**config.mk**
```make
export PLATFORM = asap7
export DESIGN_NAME = cv32e40p_ft_fault_supervisor_flat
export DESIGN_NICKNAME = d
export VERILOG_FILES = /design/src/rtl/cv32e40p_ft_fault_supervisor_if.sv /design/src/rtl/cv32e40p_ft_fault_supervisor.sv /design/src/flat_wrapper.sv
export SDC_FILE = /design/constraint.sdc
export NUM_CORES = 1
export LEC_CHECK = 0
export ABC_AREA = 1
export BUFFER_PORTS_ARGS = -buffer_cell BUFx2_ASAP7_75t_R
export CORE_MARGIN = 0.5
export CORE_UTILIZATION = 63
export CORNER = BC
export DETAILED_ROUTE_END_ITERATION = 7
export GPL_ROUTABILITY_DRIVEN = 0
export PLACE_DENSITY_LB_ADDON = 0.15
export SYNTH_ARGS = -nofsm -noshare
export SYNTH_HDL_FRONTEND = slang
export SYNTH_SLANG_ARGS = --single-unit
```
**constraint.sdc**
```tcl
# times in ps, capacitances in fF
create_clock -name clk -period 810 [get_ports clk]
set_input_delay 121.5 -clock clk [delete_from_list [all_inputs] [get_ports clk]]
set_output_delay 121.5 -clock clk [all_outputs]
set_load 1 [all_outputs]
```
**src/rtl/cv32e40p_ft_fault_supervisor_if.sv**
```systemverilog
// rtl/cv32e40p_ft_fault_supervisor_if.sv - fault supervisor signal bundle
//
// Purpose: groups the wrapper error inputs, replica force outputs, software
// quarantine request channel, event report stream and status outputs of the
// fault supervisor.
// Modports:
//   slave  - supervisor view (consumes error/broken/request/evt_ready, drives the rest)
//   master - environment view (mirror of slave)
interface cv32e40p_ft_fault_supervisor_if #(
    parameter int N_UNITS = 4,
    parameter int CNT_W   = 16
);
    localparam int UW = (N_UNITS > 1) ? $clog2(N_UNITS) : 1;

    logic [N_UNITS-1:0]   err_detected_i;
    logic [N_UNITS-1:0]   err_corrected_i;
    logic [3*N_UNITS-1:0] is_broken_i;
    logic [3*N_UNITS-1:0] set_broken_o;
    logic                 clear_i;
    logic                 sw_force_valid_i;
    logic [UW-1:0]        sw_force_unit_i;
    logic [2:0]           sw_force_mask_i;
    logic                 sw_force_ready_o;
    logic                 evt_valid_o;
    logic                 evt_ready_i;
    logic [UW-1:0]        evt_unit_o;
    logic [1:0]           evt_code_o;
    logic [CNT_W-1:0]     total_err_cnt_o;
    logic [CNT_W-1:0]     uncorr_err_cnt_o;
    logic                 fatal_o;
    logic                 force_timeout_o;

    modport slave (
        input  err_detected_i, err_corrected_i, is_broken_i, clear_i,
               sw_force_valid_i, sw_force_unit_i, sw_force_mask_i, evt_ready_i,
        output set_broken_o, sw_force_ready_o, evt_valid_o, evt_unit_o, evt_code_o,
               total_err_cnt_o, uncorr_err_cnt_o, fatal_o, force_timeout_o
    );

    modport master (
        output err_detected_i, err_corrected_i, is_broken_i, clear_i,
               sw_force_valid_i, sw_force_unit_i, sw_force_mask_i, evt_ready_i,
        input  set_broken_o, sw_force_ready_o, evt_valid_o, evt_unit_o, evt_code_o,
               total_err_cnt_o, uncorr_err_cnt_o, fatal_o, force_timeout_o
    );
endinterface

```
**src/rtl/cv32e40p_ft_fault_supervisor.sv**
```systemverilog
// rtl/cv32e40p_ft_fault_supervisor.sv - central FT-wrapper fault supervisor
//
// Purpose: collects error/broken status of N_UNITS triplicated wrappers, keeps
// saturating error statistics, raises a sticky fatal flag, serialises fault
// events onto a valid/ready stream and executes software replica quarantines.
// Ports:
//   clk, rst - clock, asynchronous active-high reset
//   bus      - slave modport of cv32e40p_ft_fault_supervisor_if (error inputs,
//              set_broken outputs, force request channel, event stream, status)
module cv32e40p_ft_fault_supervisor #(
    parameter int N_UNITS         = 4,
    parameter int CNT_W           = 16,
    parameter int CONFIRM_TIMEOUT = 15
) (
    input  logic                           clk,
    input  logic                           rst,
    cv32e40p_ft_fault_supervisor_if.slave  bus
);
    localparam int UW = (N_UNITS > 1) ? $clog2(N_UNITS) : 1;
    localparam int TW = (CONFIRM_TIMEOUT > 0) ? $clog2(CONFIRM_TIMEOUT + 1) : 1;
    localparam int SW = CNT_W + 5;
    localparam logic [CNT_W-1:0] CNT_MAX = {CNT_W{1'b1}};

    localparam logic [1:0] CODE_UNCORR = 2'd0;
    localparam logic [1:0] CODE_BROKEN = 2'd1;
    localparam logic [1:0] CODE_FATAL  = 2'd2;
    localparam logic [1:0] CODE_DONE   = 2'd3;

    typedef enum logic {ST_IDLE, ST_CONFIRM} state_e;

    function automatic logic [4:0] popcount_units(input logic [N_UNITS-1:0] v);
        logic [4:0] c;
        c = '0;
        for (int i = 0; i < N_UNITS; i++) begin
            c = c + 5'(v[i]);
        end
        return c;
    endfunction

    function automatic logic [1:0] popcount3(input logic [2:0] v);
        return 2'(v[0]) + 2'(v[1]) + 2'(v[2]);
    endfunction

    // Registers
    logic [CNT_W-1:0]     total_q, total_d;
    logic [CNT_W-1:0]     uncorr_q, uncorr_d;
    logic                 fatal_q, fatal_d;
    logic [N_UNITS-1:0]   fatal_rep_q, fatal_rep_d;
    logic [3*N_UNITS-1:0] brk_prev_q, brk_prev_d;
    logic [N_UNITS-1:0]   pend_uncorr_q, pend_uncorr_d;
    logic [N_UNITS-1:0]   pend_broken_q, pend_broken_d;
    logic [N_UNITS-1:0]   pend_fatal_q, pend_fatal_d;
    logic [N_UNITS-1:0]   pend_done_q, pend_done_d;
    logic                 evt_valid_q, evt_valid_d;
    logic [UW-1:0]        evt_unit_q, evt_unit_d;
    logic [1:0]           evt_code_q, evt_code_d;
    state_e               state_q, state_d;
    logic [TW-1:0]        timer_q, timer_d;
    logic [UW-1:0]        tgt_unit_q, tgt_unit_d;
    logic [2:0]           tgt_mask_q, tgt_mask_d;
    logic [3*N_UNITS-1:0] quar_q, quar_d;
    logic                 ready_q, ready_d;
    logic                 timeout_q, timeout_d;

    // Combinational helpers
    logic [N_UNITS-1:0] src_uncorr, src_broken, src_fatal, fatal_cond;
    logic [2:0]         tgt_bits;
    logic [SW-1:0]      total_sum, uncorr_sum;
    logic               win_valid;
    logic [1:0]         win_code;
    logic [UW-1:0]      win_unit;
    logic [N_UNITS-1:0] win_bit;
    logic               evt_free, issue;
    logic [N_UNITS-1:0] done_set;

    // Event sources and the broken flags of the unit being confirmed
    always_comb begin
        src_uncorr = bus.err_detected_i & ~bus.err_corrected_i;
        src_broken = '0;
        fatal_cond = '0;
        tgt_bits   = '0;
        for (int u = 0; u < N_UNITS; u++) begin
            src_broken[u] = |(bus.is_broken_i[3*u +: 3] & ~brk_prev_q[3*u +: 3]);
            fatal_cond[u] = popcount3(bus.is_broken_i[3*u +: 3]) >= 2'd2;
            if (tgt_unit_q == UW'(u)) begin
                tgt_bits = bus.is_broken_i[3*u +: 3];
            end
        end
        // FATAL is reported once per unit until clear
        src_fatal = fatal_cond & ~fatal_rep_q;
    end

    // Saturating statistics; the sum is widened so a full popcount cannot wrap
    always_comb begin
        total_sum  = SW'(total_q) + SW'(popcount_units(bus.err_detected_i));
        uncorr_sum = SW'(uncorr_q) + SW'(popcount_units(src_uncorr));
        if (bus.clear_i) begin
            total_d  = '0;
            uncorr_d = '0;
        end else begin
            total_d  = (total_sum > SW'(CNT_MAX)) ? CNT_MAX : total_sum[CNT_W-1:0];
            uncorr_d = (uncorr_sum > SW'(CNT_MAX)) ? CNT_MAX : uncorr_sum[CNT_W-1:0];
        end
        fatal_d     = bus.clear_i ? 1'b0 : (fatal_q | (|fatal_cond));
        fatal_rep_d = bus.clear_i ? '0 : (fatal_rep_q | fatal_cond);
        brk_prev_d  = bus.is_broken_i;
    end

    // Arbitration: scan lowest priority first and units from high to low,
    // so the last hit is the highest-priority code at the lowest unit.
    always_comb begin
        win_valid = 1'b0;
        win_code  = CODE_DONE;
        win_unit  = '0;
        win_bit   = '0;
        for (int u = N_UNITS - 1; u >= 0; u--) begin
            if (pend_done_q[u]) begin
                win_valid = 1'b1; win_code = CODE_DONE; win_unit = UW'(u);
            end
        end
        for (int u = N_UNITS - 1; u >= 0; u--) begin
            if (pend_broken_q[u]) begin
                win_valid = 1'b1; win_code = CODE_BROKEN; win_unit = UW'(u);
            end
        end
        for (int u = N_UNITS - 1; u >= 0; u--) begin
            if (pend_uncorr_q[u]) begin
                win_valid = 1'b1; win_code = CODE_UNCORR; win_unit = UW'(u);
            end
        end
        for (int u = N_UNITS - 1; u >= 0; u--) begin
            if (pend_fatal_q[u]) begin
                win_valid = 1'b1; win_code = CODE_FATAL; win_unit = UW'(u);
            end
        end
        for (int u = 0; u < N_UNITS; u++) begin
            win_bit[u] = (win_unit == UW'(u));
        end
        evt_free = ~evt_valid_q | bus.evt_ready_i;
        issue    = evt_free & win_valid & ~bus.clear_i;
    end

    // Pending bits and the event output register. A new occurrence in the
    // issuing cycle re-sets the bit after the issue clears it.
    always_comb begin
        pend_uncorr_d = pend_uncorr_q;
        pend_broken_d = pend_broken_q;
        pend_fatal_d  = pend_fatal_q;
        pend_done_d   = pend_done_q;
        if (issue) begin
            case (win_code)
                CODE_UNCORR: pend_uncorr_d = pend_uncorr_q & ~win_bit;
                CODE_BROKEN: pend_broken_d = pend_broken_q & ~win_bit;
                CODE_FATAL:  pend_fatal_d  = pend_fatal_q & ~win_bit;
                default:     pend_done_d   = pend_done_q & ~win_bit;
            endcase
        end
        pend_uncorr_d = pend_uncorr_d | src_uncorr;
        pend_broken_d = pend_broken_d | src_broken;
        pend_fatal_d  = pend_fatal_d | src_fatal;
        pend_done_d   = pend_done_d | done_set;
        if (bus.clear_i) begin
            pend_uncorr_d = '0;
            pend_broken_d = '0;
            pend_fatal_d  = '0;
            pend_done_d   = '0;
        end

        // Unit/code only change on a load so they stay stable under backpressure
        evt_valid_d = evt_valid_q;
        evt_unit_d  = evt_unit_q;
        evt_code_d  = evt_code_q;
        if (evt_free) begin
            evt_valid_d = issue;
            if (issue) begin
                evt_unit_d = win_unit;
                evt_code_d = win_code;
            end
        end
    end

    // Quarantine FSM
    always_comb begin
        state_d    = state_q;
        timer_d    = timer_q;
        tgt_unit_d = tgt_unit_q;
        tgt_mask_d = tgt_mask_q;
        quar_d     = quar_q;
        ready_d    = ready_q;
        timeout_d  = timeout_q;
        done_set   = '0;
        case (state_q)
            ST_IDLE: begin
                // Out-of-range units and empty masks are accepted and dropped
                if (bus.sw_force_valid_i && (32'(bus.sw_force_unit_i) < 32'(N_UNITS))
                        && (bus.sw_force_mask_i != 3'b000)) begin
                    for (int u = 0; u < N_UNITS; u++) begin
                        if (bus.sw_force_unit_i == UW'(u)) begin
                            quar_d[3*u +: 3] = quar_q[3*u +: 3] | bus.sw_force_mask_i;
                        end
                    end
                    tgt_unit_d = bus.sw_force_unit_i;
                    tgt_mask_d = bus.sw_force_mask_i;
                    timer_d    = '0;
                    ready_d    = 1'b0;
                    state_d    = ST_CONFIRM;
                end
            end
            default: begin
                // Confirmation takes precedence over a simultaneous timeout
                if ((tgt_bits & tgt_mask_q) == tgt_mask_q) begin
                    for (int u = 0; u < N_UNITS; u++) begin
                        done_set[u] = (tgt_unit_q == UW'(u));
                    end
                    ready_d = 1'b1;
                    state_d = ST_IDLE;
                end else if ((32'(timer_q) + 32'd1) >= 32'(CONFIRM_TIMEOUT)) begin
                    timeout_d = 1'b1;
                    ready_d   = 1'b1;
                    state_d   = ST_IDLE;
                end else begin
                    timer_d = timer_q + TW'(1);
                end
            end
        endcase
        if (bus.clear_i) begin
            state_d   = ST_IDLE;
            timer_d   = '0;
            quar_d    = '0;
            ready_d   = 1'b1;
            timeout_d = 1'b0;
            done_set  = '0;
        end
    end

    always_ff @(posedge clk or posedge rst) begin
        if (rst) begin
            total_q       <= '0;
            uncorr_q      <= '0;
            fatal_q       <= 1'b0;
            fatal_rep_q   <= '0;
            brk_prev_q    <= '0;
            pend_uncorr_q <= '0;
            pend_broken_q <= '0;
            pend_fatal_q  <= '0;
            pend_done_q   <= '0;
            evt_valid_q   <= 1'b0;
            evt_unit_q    <= '0;
            evt_code_q    <= '0;
            state_q       <= ST_IDLE;
            timer_q       <= '0;
            tgt_unit_q    <= '0;
            tgt_mask_q    <= '0;
            quar_q        <= '0;
            ready_q       <= 1'b1;
            timeout_q     <= 1'b0;
        end else begin
            total_q       <= total_d;
            uncorr_q      <= uncorr_d;
            fatal_q       <= fatal_d;
            fatal_rep_q   <= fatal_rep_d;
            brk_prev_q    <= brk_prev_d;
            pend_uncorr_q <= pend_uncorr_d;
            pend_broken_q <= pend_broken_d;
            pend_fatal_q  <= pend_fatal_d;
            pend_done_q   <= pend_done_d;
            evt_valid_q   <= evt_valid_d;
            evt_unit_q    <= evt_unit_d;
            evt_code_q    <= evt_code_d;
            state_q       <= state_d;
            timer_q       <= timer_d;
            tgt_unit_q    <= tgt_unit_d;
            tgt_mask_q    <= tgt_mask_d;
            quar_q        <= quar_d;
            ready_q       <= ready_d;
            timeout_q     <= timeout_d;
        end
    end

    assign bus.set_broken_o     = quar_q;
    assign bus.sw_force_ready_o = ready_q;
    assign bus.evt_valid_o      = evt_valid_q;
    assign bus.evt_unit_o       = evt_unit_q;
    assign bus.evt_code_o       = evt_code_q;
    assign bus.total_err_cnt_o  = total_q;
    assign bus.uncorr_err_cnt_o = uncorr_q;
    assign bus.fatal_o          = fatal_q;
    assign bus.force_timeout_o  = timeout_q;
endmodule

```
**src/flat_wrapper.sv**
```systemverilog
// flat-port wrapper written by rule: the top's interface ports become plain ports
module cv32e40p_ft_fault_supervisor_flat 
#(
    parameter int N_UNITS         = 4,
    parameter int CNT_W           = 16,
    parameter int CONFIRM_TIMEOUT = 15
)
  (clk, rst, bus_err_detected_i, bus_err_corrected_i, bus_is_broken_i, bus_clear_i, bus_sw_force_valid_i, bus_sw_force_unit_i, bus_sw_force_mask_i, bus_evt_ready_i, bus_set_broken_o, bus_sw_force_ready_o, bus_evt_valid_o, bus_evt_unit_o, bus_evt_code_o, bus_total_err_cnt_o, bus_uncorr_err_cnt_o, bus_fatal_o, bus_force_timeout_o);
  cv32e40p_ft_fault_supervisor_if #(.N_UNITS(N_UNITS), .CNT_W(CNT_W)) bus_i ();
  input  logic clk;
  input  logic rst;
  input wire logic [$bits(bus_i.err_detected_i)-1:0] bus_err_detected_i;
  input wire logic [$bits(bus_i.err_corrected_i)-1:0] bus_err_corrected_i;
  input wire logic [$bits(bus_i.is_broken_i)-1:0] bus_is_broken_i;
  input wire logic [$bits(bus_i.clear_i)-1:0] bus_clear_i;
  input wire logic [$bits(bus_i.sw_force_valid_i)-1:0] bus_sw_force_valid_i;
  input wire logic [$bits(bus_i.sw_force_unit_i)-1:0] bus_sw_force_unit_i;
  input wire logic [$bits(bus_i.sw_force_mask_i)-1:0] bus_sw_force_mask_i;
  input wire logic [$bits(bus_i.evt_ready_i)-1:0] bus_evt_ready_i;
  output wire logic [$bits(bus_i.set_broken_o)-1:0] bus_set_broken_o;
  output wire logic [$bits(bus_i.sw_force_ready_o)-1:0] bus_sw_force_ready_o;
  output wire logic [$bits(bus_i.evt_valid_o)-1:0] bus_evt_valid_o;
  output wire logic [$bits(bus_i.evt_unit_o)-1:0] bus_evt_unit_o;
  output wire logic [$bits(bus_i.evt_code_o)-1:0] bus_evt_code_o;
  output wire logic [$bits(bus_i.total_err_cnt_o)-1:0] bus_total_err_cnt_o;
  output wire logic [$bits(bus_i.uncorr_err_cnt_o)-1:0] bus_uncorr_err_cnt_o;
  output wire logic [$bits(bus_i.fatal_o)-1:0] bus_fatal_o;
  output wire logic [$bits(bus_i.force_timeout_o)-1:0] bus_force_timeout_o;
  assign bus_i.err_detected_i = bus_err_detected_i;
  assign bus_i.err_corrected_i = bus_err_corrected_i;
  assign bus_i.is_broken_i = bus_is_broken_i;
  assign bus_i.clear_i = bus_clear_i;
  assign bus_i.sw_force_valid_i = bus_sw_force_valid_i;
  assign bus_i.sw_force_unit_i = bus_sw_force_unit_i;
  assign bus_i.sw_force_mask_i = bus_sw_force_mask_i;
  assign bus_i.evt_ready_i = bus_evt_ready_i;
  assign bus_set_broken_o = bus_i.set_broken_o;
  assign bus_sw_force_ready_o = bus_i.sw_force_ready_o;
  assign bus_evt_valid_o = bus_i.evt_valid_o;
  assign bus_evt_unit_o = bus_i.evt_unit_o;
  assign bus_evt_code_o = bus_i.evt_code_o;
  assign bus_total_err_cnt_o = bus_i.total_err_cnt_o;
  assign bus_uncorr_err_cnt_o = bus_i.uncorr_err_cnt_o;
  assign bus_fatal_o = bus_i.fatal_o;
  assign bus_force_timeout_o = bus_i.force_timeout_o;
  cv32e40p_ft_fault_supervisor #(.N_UNITS(N_UNITS), .CNT_W(CNT_W), .CONFIRM_TIMEOUT(CONFIRM_TIMEOUT)) u_core (.clk(clk), .rst(rst), .bus(bus_i));
endmodule
```
Yosys cells after proc, flatten, opt, wreduce, memory -nomap -nowiden:

Index checks and enable logic that the tools add are counted.

* register bits after elaboration: 94
* input bits: 30
* output and inout bits: 52
* logic and storage cells: 221

* add/subtract/negate cells: 18
* magnitude comparators: 7
* eq/ne operators: 17
* mux-type cells: 94
* bitwise logic cells: 34
* reduce and logical (&&, ||, !) cells: 29

Operator list (number)
* 4-bit two-way mux: 21
* 16-bit two-way mux: 4
* 2-bit two-way mux: 28
* 21-bit by 16-bit > comparator with 1-bit output (second input constant): 2
* 12-bit two-way mux: 3
* 16-bit by 5-bit adder with 17-bit output: 2
* 32-bit by 4-bit >= comparator with 1-bit output (second input constant): 1
* 1-bit two-way mux: 30
* 4-bit bitwise AND: 6
* 3-bit two-way mux: 8
* 5-bit by 1-bit adder with 5-bit output: 4
* 4-bit OR: 5
* 3-bit AND reduction: 6
* 3-bit bitwise AND: 5
* 3-bit OR reduction: 5
* 2-bit equality test (second input constant): 7
* 2-bit nonzero test: 7
* 1-bit by 1-bit adder with 2-bit output: 6
* 3-bit inverter: 4
* 4-bit inverter: 3
* 3-bit OR: 4
* 2-bit by 1-bit adder with 2-bit output: 4
* 2-bit by 1-bit equality test with 1-bit output (second input constant): 4
* 2-bit >= comparator (second input constant): 4
* 14 further kinds: 26

Longest topological paths before layout:

Gate-level depths: netlist of run 1.

* word-level depth: 23
* mapped depth: 19
* mapped depth without buffers: 18

Least setup slack after synthesis of run 1:

OpenSTA, ideal clock, no wires.

* kind: input to register
* start point: input port bus_err_corrected_i[1]
* end point: register u_core.uncorr_q[10], in the netlist u_core.bus.uncorr_err_cnt_o[10]
* setup time: 6.9 ps
* data arrival time: 448.6 ps
* data required time: 803.1 ps
* path slack: 354.4 ps
* cell stages on the path: 19
* path buffers: 1
* path through: INVx1 > NAND2x1 > XOR2x2 > FAx1 > NAND2x1 > FAx1 > FAx1 > NOR2x2 > AND2x4 > NAND2x2 > NOR2x2 > AND3x4 > AND3x4 > NAND2x2 > INVx3 > NAND2x2 > OR2x6 > BUFx12f > AOI21x1

* cells in the longest elaborated chain, start to end: 9

Ends and longest elaborated chain
* start: declaration: RTL line flat_wrapper.sv:13 `input wire logic [$bits(bus_i.err_corrected_i)-1:0] bus_err_corrected_i;`
* 4-bit inverter (*): RTL line cv32e40p_ft_fault_supervisor.sv:78 `src_uncorr = bus.err_detected_i & ~bus.err_corrected_i;`
* 4-bit bitwise AND (*): RTL line cv32e40p_ft_fault_supervisor.sv:78
* 1-bit by 1-bit adder with 2-bit output (*): RTL line cv32e40p_ft_fault_supervisor.sv:35 `c = c + 5'(v[i]);`
* 5-bit by 1-bit adder with 5-bit output (*) (2 in a row): RTL line cv32e40p_ft_fault_supervisor.sv:35
* 16-bit by 5-bit adder with 17-bit output (*): RTL line cv32e40p_ft_fault_supervisor.sv:96 `uncorr_sum = SW'(uncorr_q) + SW'(popcount_units(src_uncorr));`
* 21-bit by 16-bit > comparator with 1-bit output: RTL line cv32e40p_ft_fault_supervisor.sv:102 `uncorr_d = (uncorr_sum > SW'(CNT_MAX)) ? CNT_MAX : uncorr_sum[CNT_W-1:0];`
* 16-bit two-way mux (*): RTL line cv32e40p_ft_fault_supervisor.sv:102
* 16-bit two-way mux (*): RTL line cv32e40p_ft_fault_supervisor.sv:97 `if (bus.clear_i) begin`
* net u_core.uncorr_d[10]: RTL line cv32e40p_ft_fault_supervisor.sv:46 `logic [CNT_W-1:0] uncorr_q, uncorr_d;`
* end signal: assignment: RTL line cv32e40p_ft_fault_supervisor.sv:259 `uncorr_q <= uncorr_d;`
* end: declaration: RTL line cv32e40p_ft_fault_supervisor.sv:46

The timed path passes the listed nets; every way through them passes the cells marked *.
A chain may end at the register's enable or synchronous reset.

Final worst setup path of run 1:

* start point: input port bus_err_detected_i[0]
* end point: register u_core.uncorr_q[9], in the netlist u_core.bus.uncorr_err_cnt_o[9]

* cells in the longest elaborated chain, start to end: 8

Ends and longest elaborated chain
* start: declaration: RTL line flat_wrapper.sv:12 `input wire logic [$bits(bus_i.err_detected_i)-1:0] bus_err_detected_i;`
* 4-bit bitwise AND (*): RTL line cv32e40p_ft_fault_supervisor.sv:78
* 1-bit by 1-bit adder with 2-bit output (*): RTL line cv32e40p_ft_fault_supervisor.sv:35
* 5-bit by 1-bit adder with 5-bit output (*) (2 in a row): RTL line cv32e40p_ft_fault_supervisor.sv:35
* 16-bit by 5-bit adder with 17-bit output (*): RTL line cv32e40p_ft_fault_supervisor.sv:96
* 21-bit by 16-bit > comparator with 1-bit output: RTL line cv32e40p_ft_fault_supervisor.sv:102
* 16-bit two-way mux (*): RTL line cv32e40p_ft_fault_supervisor.sv:102
* 16-bit two-way mux (*): RTL line cv32e40p_ft_fault_supervisor.sv:97
* net u_core.uncorr_d[9]: RTL line cv32e40p_ft_fault_supervisor.sv:46

Marks and branches as above.

==> results.md, run 1 <==
* Run status: complete, no violations
* Share of layout cells above drive strength 1 at 31.9%
* Asr flop ratio synth at 100%
* Critical path class: input pin to flop
* CP startpoint kind: input pin
* Clock Skews at 3.58 ps
* Clock root cell: BUFx4
* Crit path max fanout at 13
* Simple-Gate Fraction of Synth Area at 17.2%
* First-pass GRT wire length at approximately 2.0 mm
* Main combinational cell family by area after synthesis: compound AO/OA/AOI/OAI gates
* Clock buffer depth at 2
* Hold WC Path Type: flop to flop
* Post_cts resized at 0
* Post-Synthesis Cells at 494
* Hold Buf Count CTS at 0
* DR vias at 4793
* Die area at 140 µm²
* Worst relative slew slack at 47.5%
* Fmax at 2320 MHz
* Max Transition Viols Final at 0
* PnR worst setup slack at 378 ps
* Post-synthesis compound-gate area fraction at between 10% and 20%
* Unrepaired setup endpoints after global routing: false
* CP peak stage delay at 48 ps
* H-tree level count at 3
* Latest clock arrival within the worst-skew pair at 48 ps
* Starting density of the core at around 65%
* Io pins at 82
* DRT Wirelength at 1.20 mm
* Final hold vios at 0
* ANT cells at 0
* Total track usage at 11.1%
* Fin crit share at between 50% and 60%
* CTS tree: built
* CP max-delay cell: FAx1
* Wirelength per Cell at 1.59 µm
* Worst reg2reg path depth at 16
* Grt total ovfl at 0
* Vias per cell at 6.38
* Worst vdd ir at 2530 µV
* Most frequent cells in the layout: DFFASRHQNx1 (94), TIEHIx1 (94), INVx1 (86)
* LEAKAGE at 41.5 nW
* Hold depth at 1
* Power Dens Cells at between 4000 and 5000 mW/mm²
* Vias in the first global route at 4644
* Chip height at 11.8 µm
* Sink Count at 94
* DP HPWL at about 920 µm
* Final nets at 705
* Port Buffers at 81
* Initial drt markers at 100
* Minimum clock period at 432 ps
* Area Overhead vs Synth at 17.7%
* Post-DRT Antenna Nets at 0
* Top_reg_cell synth: DFFASRHQNx1
* Final core utilization at 76.6%
* Xor/xnor share of the synthesized area at 5.44%
* Crit path arrival time at 471 ps
* Placement Setup Slack at 332 ps
* Synth Register Bits at 94
* Syn. warnings at 1
* Die width at 11.8 µm
* Post-Syn Area at 73.7 µm²
* Drt drc at 0
* Syn Area/Cell at 0.149 µm²
* Number of max-cap violations at 0
* Min Hold Slack at 38.3 ps
* Crit-path cells: BUFx2 -> INVx1 -> NOR2x1 -> XOR2x2 -> FAx1 -> NAND2x1 -> FAx1 -> FAx1 -> NOR2x2 -> AND2x4 -> NAND2x2 -> NOR2x2 -> AND3x4 -> AND3x4 -> NAND2x2 -> INVx3 -> NAND2x2 -> OR2x6 -> AOI21x1
* Final setup fails at 0
* Clock-pin slew on the worst setup and hold paths at 18 ps
* Required time worst endpoint at about 850 ps
* Setup bufs post-CTS at 0
* Sequential share of the synthesized area at 48.4%
* Largest net degree at the start of global routing at 66
* TNS Setup at 0 ps
* Cell variety after synth at 42
* CTS buffer count at 9
* DRT Pass-1 Iters at 2
* Slew at the pin closest to its max-slew limit at approximately 170 ps
* Std cell rows at 39
* Adder and majority gate portion of the synthesized area at 2.38%
* Core area at 113 µm²
* Worst Setup End Kind: flop
registers in the layout, indices dropped and copies added (netlist names):
signal / count
u_core.timer_q: 4
u_core.pend_uncorr_q: 4
u_core.bus.sw_force_ready_o: 1
u_core.brk_prev_q: 12
u_core.bus.evt_valid_o: 1
u_core.tgt_unit_q: 2
u_core.state_q: 1
u_core.pend_broken_q: 4
u_core.fatal_rep_q: 4
u_core.bus.set_broken_o: 12
u_core.bus.uncorr_err_cnt_o: 16
u_core.bus.force_timeout_o: 1
u_core.pend_done_q: 4
u_core.pend_fatal_q: 4
u_core.bus.evt_unit_o: 2
u_core.bus.evt_code_o: 2
u_core.tgt_mask_q: 3
u_core.bus.fatal_o: 1
u_core.bus.total_err_cnt_o: 16
layout make-up:
| class | instances | area [µm²] |
|---|---|---|
| Clock buffer | 15 | 1.76 |
| Fill cell | 578 | 26.5 |
| Inverter | 97 | 4.58 |
| Multi-Input combinational cell | 291 | 32.3 |
| Sequential cell | 94 | 35.6 |
| Tap cell | 78 | 2.27 |
| Tie cell | 94 | 4.11 |
| Timing Repair Buffer | 82 | 5.99 |
synthesized netlist by cell type (2+ instances only):
cell | count | area (µm²)
AND3x4 | 2 | 0.408
AO221x1 | 2 | 0.292
BUFx2 | 8 | 0.583
XOR2x2 | 20 | 3.21
XNOR2x2 | 5 | 0.802
DFFASRHQNx1 | 94 | 35.6
FAx1 | 6 | 1.22
AND2x4 | 2 | 0.292
NOR2x2 | 7 | 1.02
OAI21x1 | 19 | 2.22
OA211x2 | 3 | 0.350
INVx3 | 4 | 0.292
AND4x1 | 2 | 0.204
INVx5 | 2 | 0.204
AND3x1 | 16 | 1.40
INVx1 | 87 | 3.81
NOR2x1 | 24 | 2.10
INVx2 | 3 | 0.175
NAND2x1 | 30 | 2.62
NAND2x2 | 6 | 0.875
AND5x1 | 2 | 0.233
AOI21x1 | 36 | 4.20
MAJx2 | 4 | 0.525
OR4x1 | 3 | 0.306
AO22x1 | 7 | 0.919
AO21x1 | 34 | 2.97
OA21x2 | 24 | 2.45
AND2x2 | 28 | 2.45
per-layer routing:
layer  global-route usage [%]  part of all wire, %  wire length (µm)
M2                       26.0                   36               435
M3                       23.1                   52               617
M4                       2.56                  8.7               104
M5                       3.40                  3.3                40
M6                          0                    0                 0
M7                          0                    0                 0
path summary, 6_finish.rpt:
check | startpoint | to | slack [ps]
setup / recovery | bus_err_detected_i[0] | u_core.bus.uncorr_err_cnt_o[9] | 378
hold / removal | u_core.timer_q[2] | u_core.timer_q[2] | 38
setup reg to reg | u_core.bus.total_err_cnt_o[0] | u_core.bus.total_err_cnt_o[14] | 497
hold reg to reg | u_core.timer_q[2] | u_core.timer_q[2] | 38
max in group asynchronous | rst | u_core.bus.total_err_cnt_o[3] | 609
min in group asynchronous | rst | u_core.bus.set_broken_o[6] | 88
metrics by stage:
| stage | cell area (µm²) | power [mW] | cells |
|---|---|---|---|
| finish | 86.7 | 0.347 | 751 |
| global route | 86.7 | 0.358 | 751 |
| CTS | 86.7 | 0.348 | 751 |
| detailed placement | 84.9 | 0.245 | 736 |
| global placement | 84.9 | 0.243 | 736 |
| floorplan | 77.7 | 0.225 | 587 |
cell families (layout without fill, tap and decap cells):
family | Yosys count | in the layout
flip-flops | 94 | 94
AND/OR/NAND/NOR | 127 | 127
AO/OA/AOI/OAI | 129 | 129
buffers and inverters | 108 | 194
adder cells (fa/ha/maj) | 10 | 10
other | 1 | 94
XOR/XNOR | 25 | 25
report_power, final:
group	internal [mW]	total, mW	switching (mW)
logic	0.0413	0.0971	0.0557
clock network	0.0518	0.106	0.0543
registers	0.134	0.144	0.0102
worst max-delay path: cells and delay by family:
kind | cells | cell delay (ps)
compound gates | 1 | 9
xor+xnor | 1 | 27
fa+ha+maj | 3 | 103
buf+inv | 3 | 29
simple gates | 11 | 176
No activity file was read; power rests on OpenSTA's default activity.
==> inputs of run 2 (changes only) <==
- CORE_UTILIZATION: 63 -> 58
- clock period: 810 -> 440 ps (I/O delays scaled with it)
==> results.md, run 2 (synthesis gave the netlist of run 1 again) <==
* Run status: complete, no violations
* Critical path class: input pin to flop
* Wirelength per Cell at 1.57 µm
* Min-Delay Startpoint: bus_is_broken_i[9]
* Clock root cell: BUFx4
* Crit path arrival time at between 400 and 500 ps
* Final setup fails at 0
* Reg power frac at 40.9%
* CTS buffer count at 9
* Net Sw Frac at around 35%
* CTS tree: built
* Post-Layout Cell Count at about 760
* Share of layout cells above drive strength 1 at 32.1%
* Sink Count at 94
* Logic gate share of total power at 27.7%
* Crit path max fanout at 13
* WP buf/inv at 3
* Worst vdd ir at 4500 µV
* Vias in the first global route at ~4600
* Crit path launch: bus_err_detected_i[0]
* CP startpoint kind: input pin
* Max Transition Viols Final at 0
* Fin crit share at 85.3%
* Worst relative slew slack at about two fifths
* Die width at 12.3 µm
* Sw Pwr at 0.225 mW
* P_int at roughly 0.42 mW
* Grt total ovfl at 0
* First-pass GRT wire length at 2.04 mm
* Drt drc at 0
* Clock-pin slew on the worst setup and hold paths at approximately 21 ps
* Core area at 124 µm²
* Initial drt markers at 92
* TNS Setup at 0 ps
* Slew at the pin closest to its max-slew limit at 190 ps
* LEAKAGE at ~42 nW
* H-tree level count at 3
* Fmax at around 2700 MHz
* Clock buffer depth at 2
* Io pins at between 80 and 90
* Design Power at 0.648 mW
* Power Dens Cells at around 7400 mW/mm²
* CP max-delay cell: FAx1
* Post-DRT Antenna Nets at 0
* CP peak stage delay at about 47 ps
* DRT Wirelength at 1.19 mm
* Hold Buf Count CTS at 0
* DR vias at roughly 4800
* Number of max-cap violations at 0
* Post_cts resized at 0
* Die area at 151 µm²
* M4 Wirelength at 85 µm
* Std cell rows at 41
* Placed cells at between 700 and 800
* Total track usage at 10.2%
* DRT Pass-1 Iters at 2
* Top Layer Used: M5
* Worst Setup End Kind: flop
* Wire length on M2 at 452 µm
* Starting density of the core at 59.5%
* Crit-path cells: BUFx2 -> INVx1 -> NOR2x1 -> XOR2x2 -> FAx1 -> NAND2x1 -> FAx1 -> FAx1 -> NOR2x2 -> AND2x4 -> NAND2x2 -> NOR2x2 -> AND3x4 -> AND3x4 -> NAND2x2 -> INVx3 -> NAND2x2 -> OR2x6 -> AOI21x1
* DP HPWL at 902 µm
* Largest net degree at the start of global routing at 62
* Final hold vios at 0
* Minimum clock period at around 380 ps
* CP top delay family: simple AND/OR/NAND/NOR gates
* Clock Skews at ~3.3 ps
* Area Overhead vs Synth at 18.2%
* FF-to-FF Start: u_core.bus.total_err_cnt_o[0]
* Required time worst endpoint at 479 ps
* Routed wl M3 at roughly 600 µm
* Clock share of power at 31.3%
* Port Buffers at a little over 80
* Chip height at 12.3 µm
* Latest clock arrival within the worst-skew pair at 48 ps
* Most frequent cells in the layout: DFFASRHQNx1 (94), TIEHIx1 (94), INVx1 (86)
* Hold WC Path Type: input pin to flop
* Setup bufs post-CTS at 0
* Vias per cell at 6.30
* ANT cells at 0
* Final nets at 706
* Final core utilization at 70.4%
* Min Hold Slack at 17.1 ps
* Unrepaired setup endpoints after global routing: false
## run 2: changes by cell type in the layout (fill, tap and decap cells not counted), sizes merged
cell  delta
INV      +2
## run 2: final cells by class
class                   instances  area (µm²)
fillers                       656        36.7
flip-flops and latches         94        35.6
multi-input cells             291        32.3
repair buffers                 83        6.14
inverters                      97        4.58
tie cells                      94        4.11
well taps                      82        2.39
clock buffers                  14        1.75
clock inverters                 2       0.146
## run 2: power groups by stage
stage	combinational [mW]	clock (mW)	sequential [mW]
global route	0.189	0.215	0.267
detailed placement	0.179	0	0.272
global placement	0.178	0	0.271
finish	0.180	0.203	0.265
CTS	0.180	0.205	0.265
floorplan	0.143	0	0.270
## run 2: stage by stage
stage	instance area, µm²	setup WS [ps]
2_1_floorplan	77.7	39.9
3_3_place_gp	85.2	23.9
3_5_place_dp	85.2	17.9
4_1_cts	87.1	65.4
5_1_grt	87.1	52.2
6_report	87.1	64.8
## run 2: path summary, 6_finish.rpt
path,end,slack [ps],cells past startpoint
worst max-delay path,u_core.bus.uncorr_err_cnt_o[6],65,19
worst min-delay path,u_core.brk_prev_q[9],17,1
worst max register to register,u_core.bus.total_err_cnt_o[14],138,16
worst min register to register,u_core.timer_q[3],38,1
max in group asynchronous,u_core.bus.evt_unit_o[0],292,3
min in group asynchronous,u_core.bus.set_broken_o[0],63,2
## run 2: layer usage
| metal | vias up | global-route usage [%] |
|---|---|---|
| M1 | 1810 | - |
| M2 | 2679 | 23.9 |
| M3 | 231 | 21.2 |
| M4 | 49 | 2.37 |
| M5 | 0 | 3.00 |
| M6 | 0 | 0 |
| M7 | - | 0 |
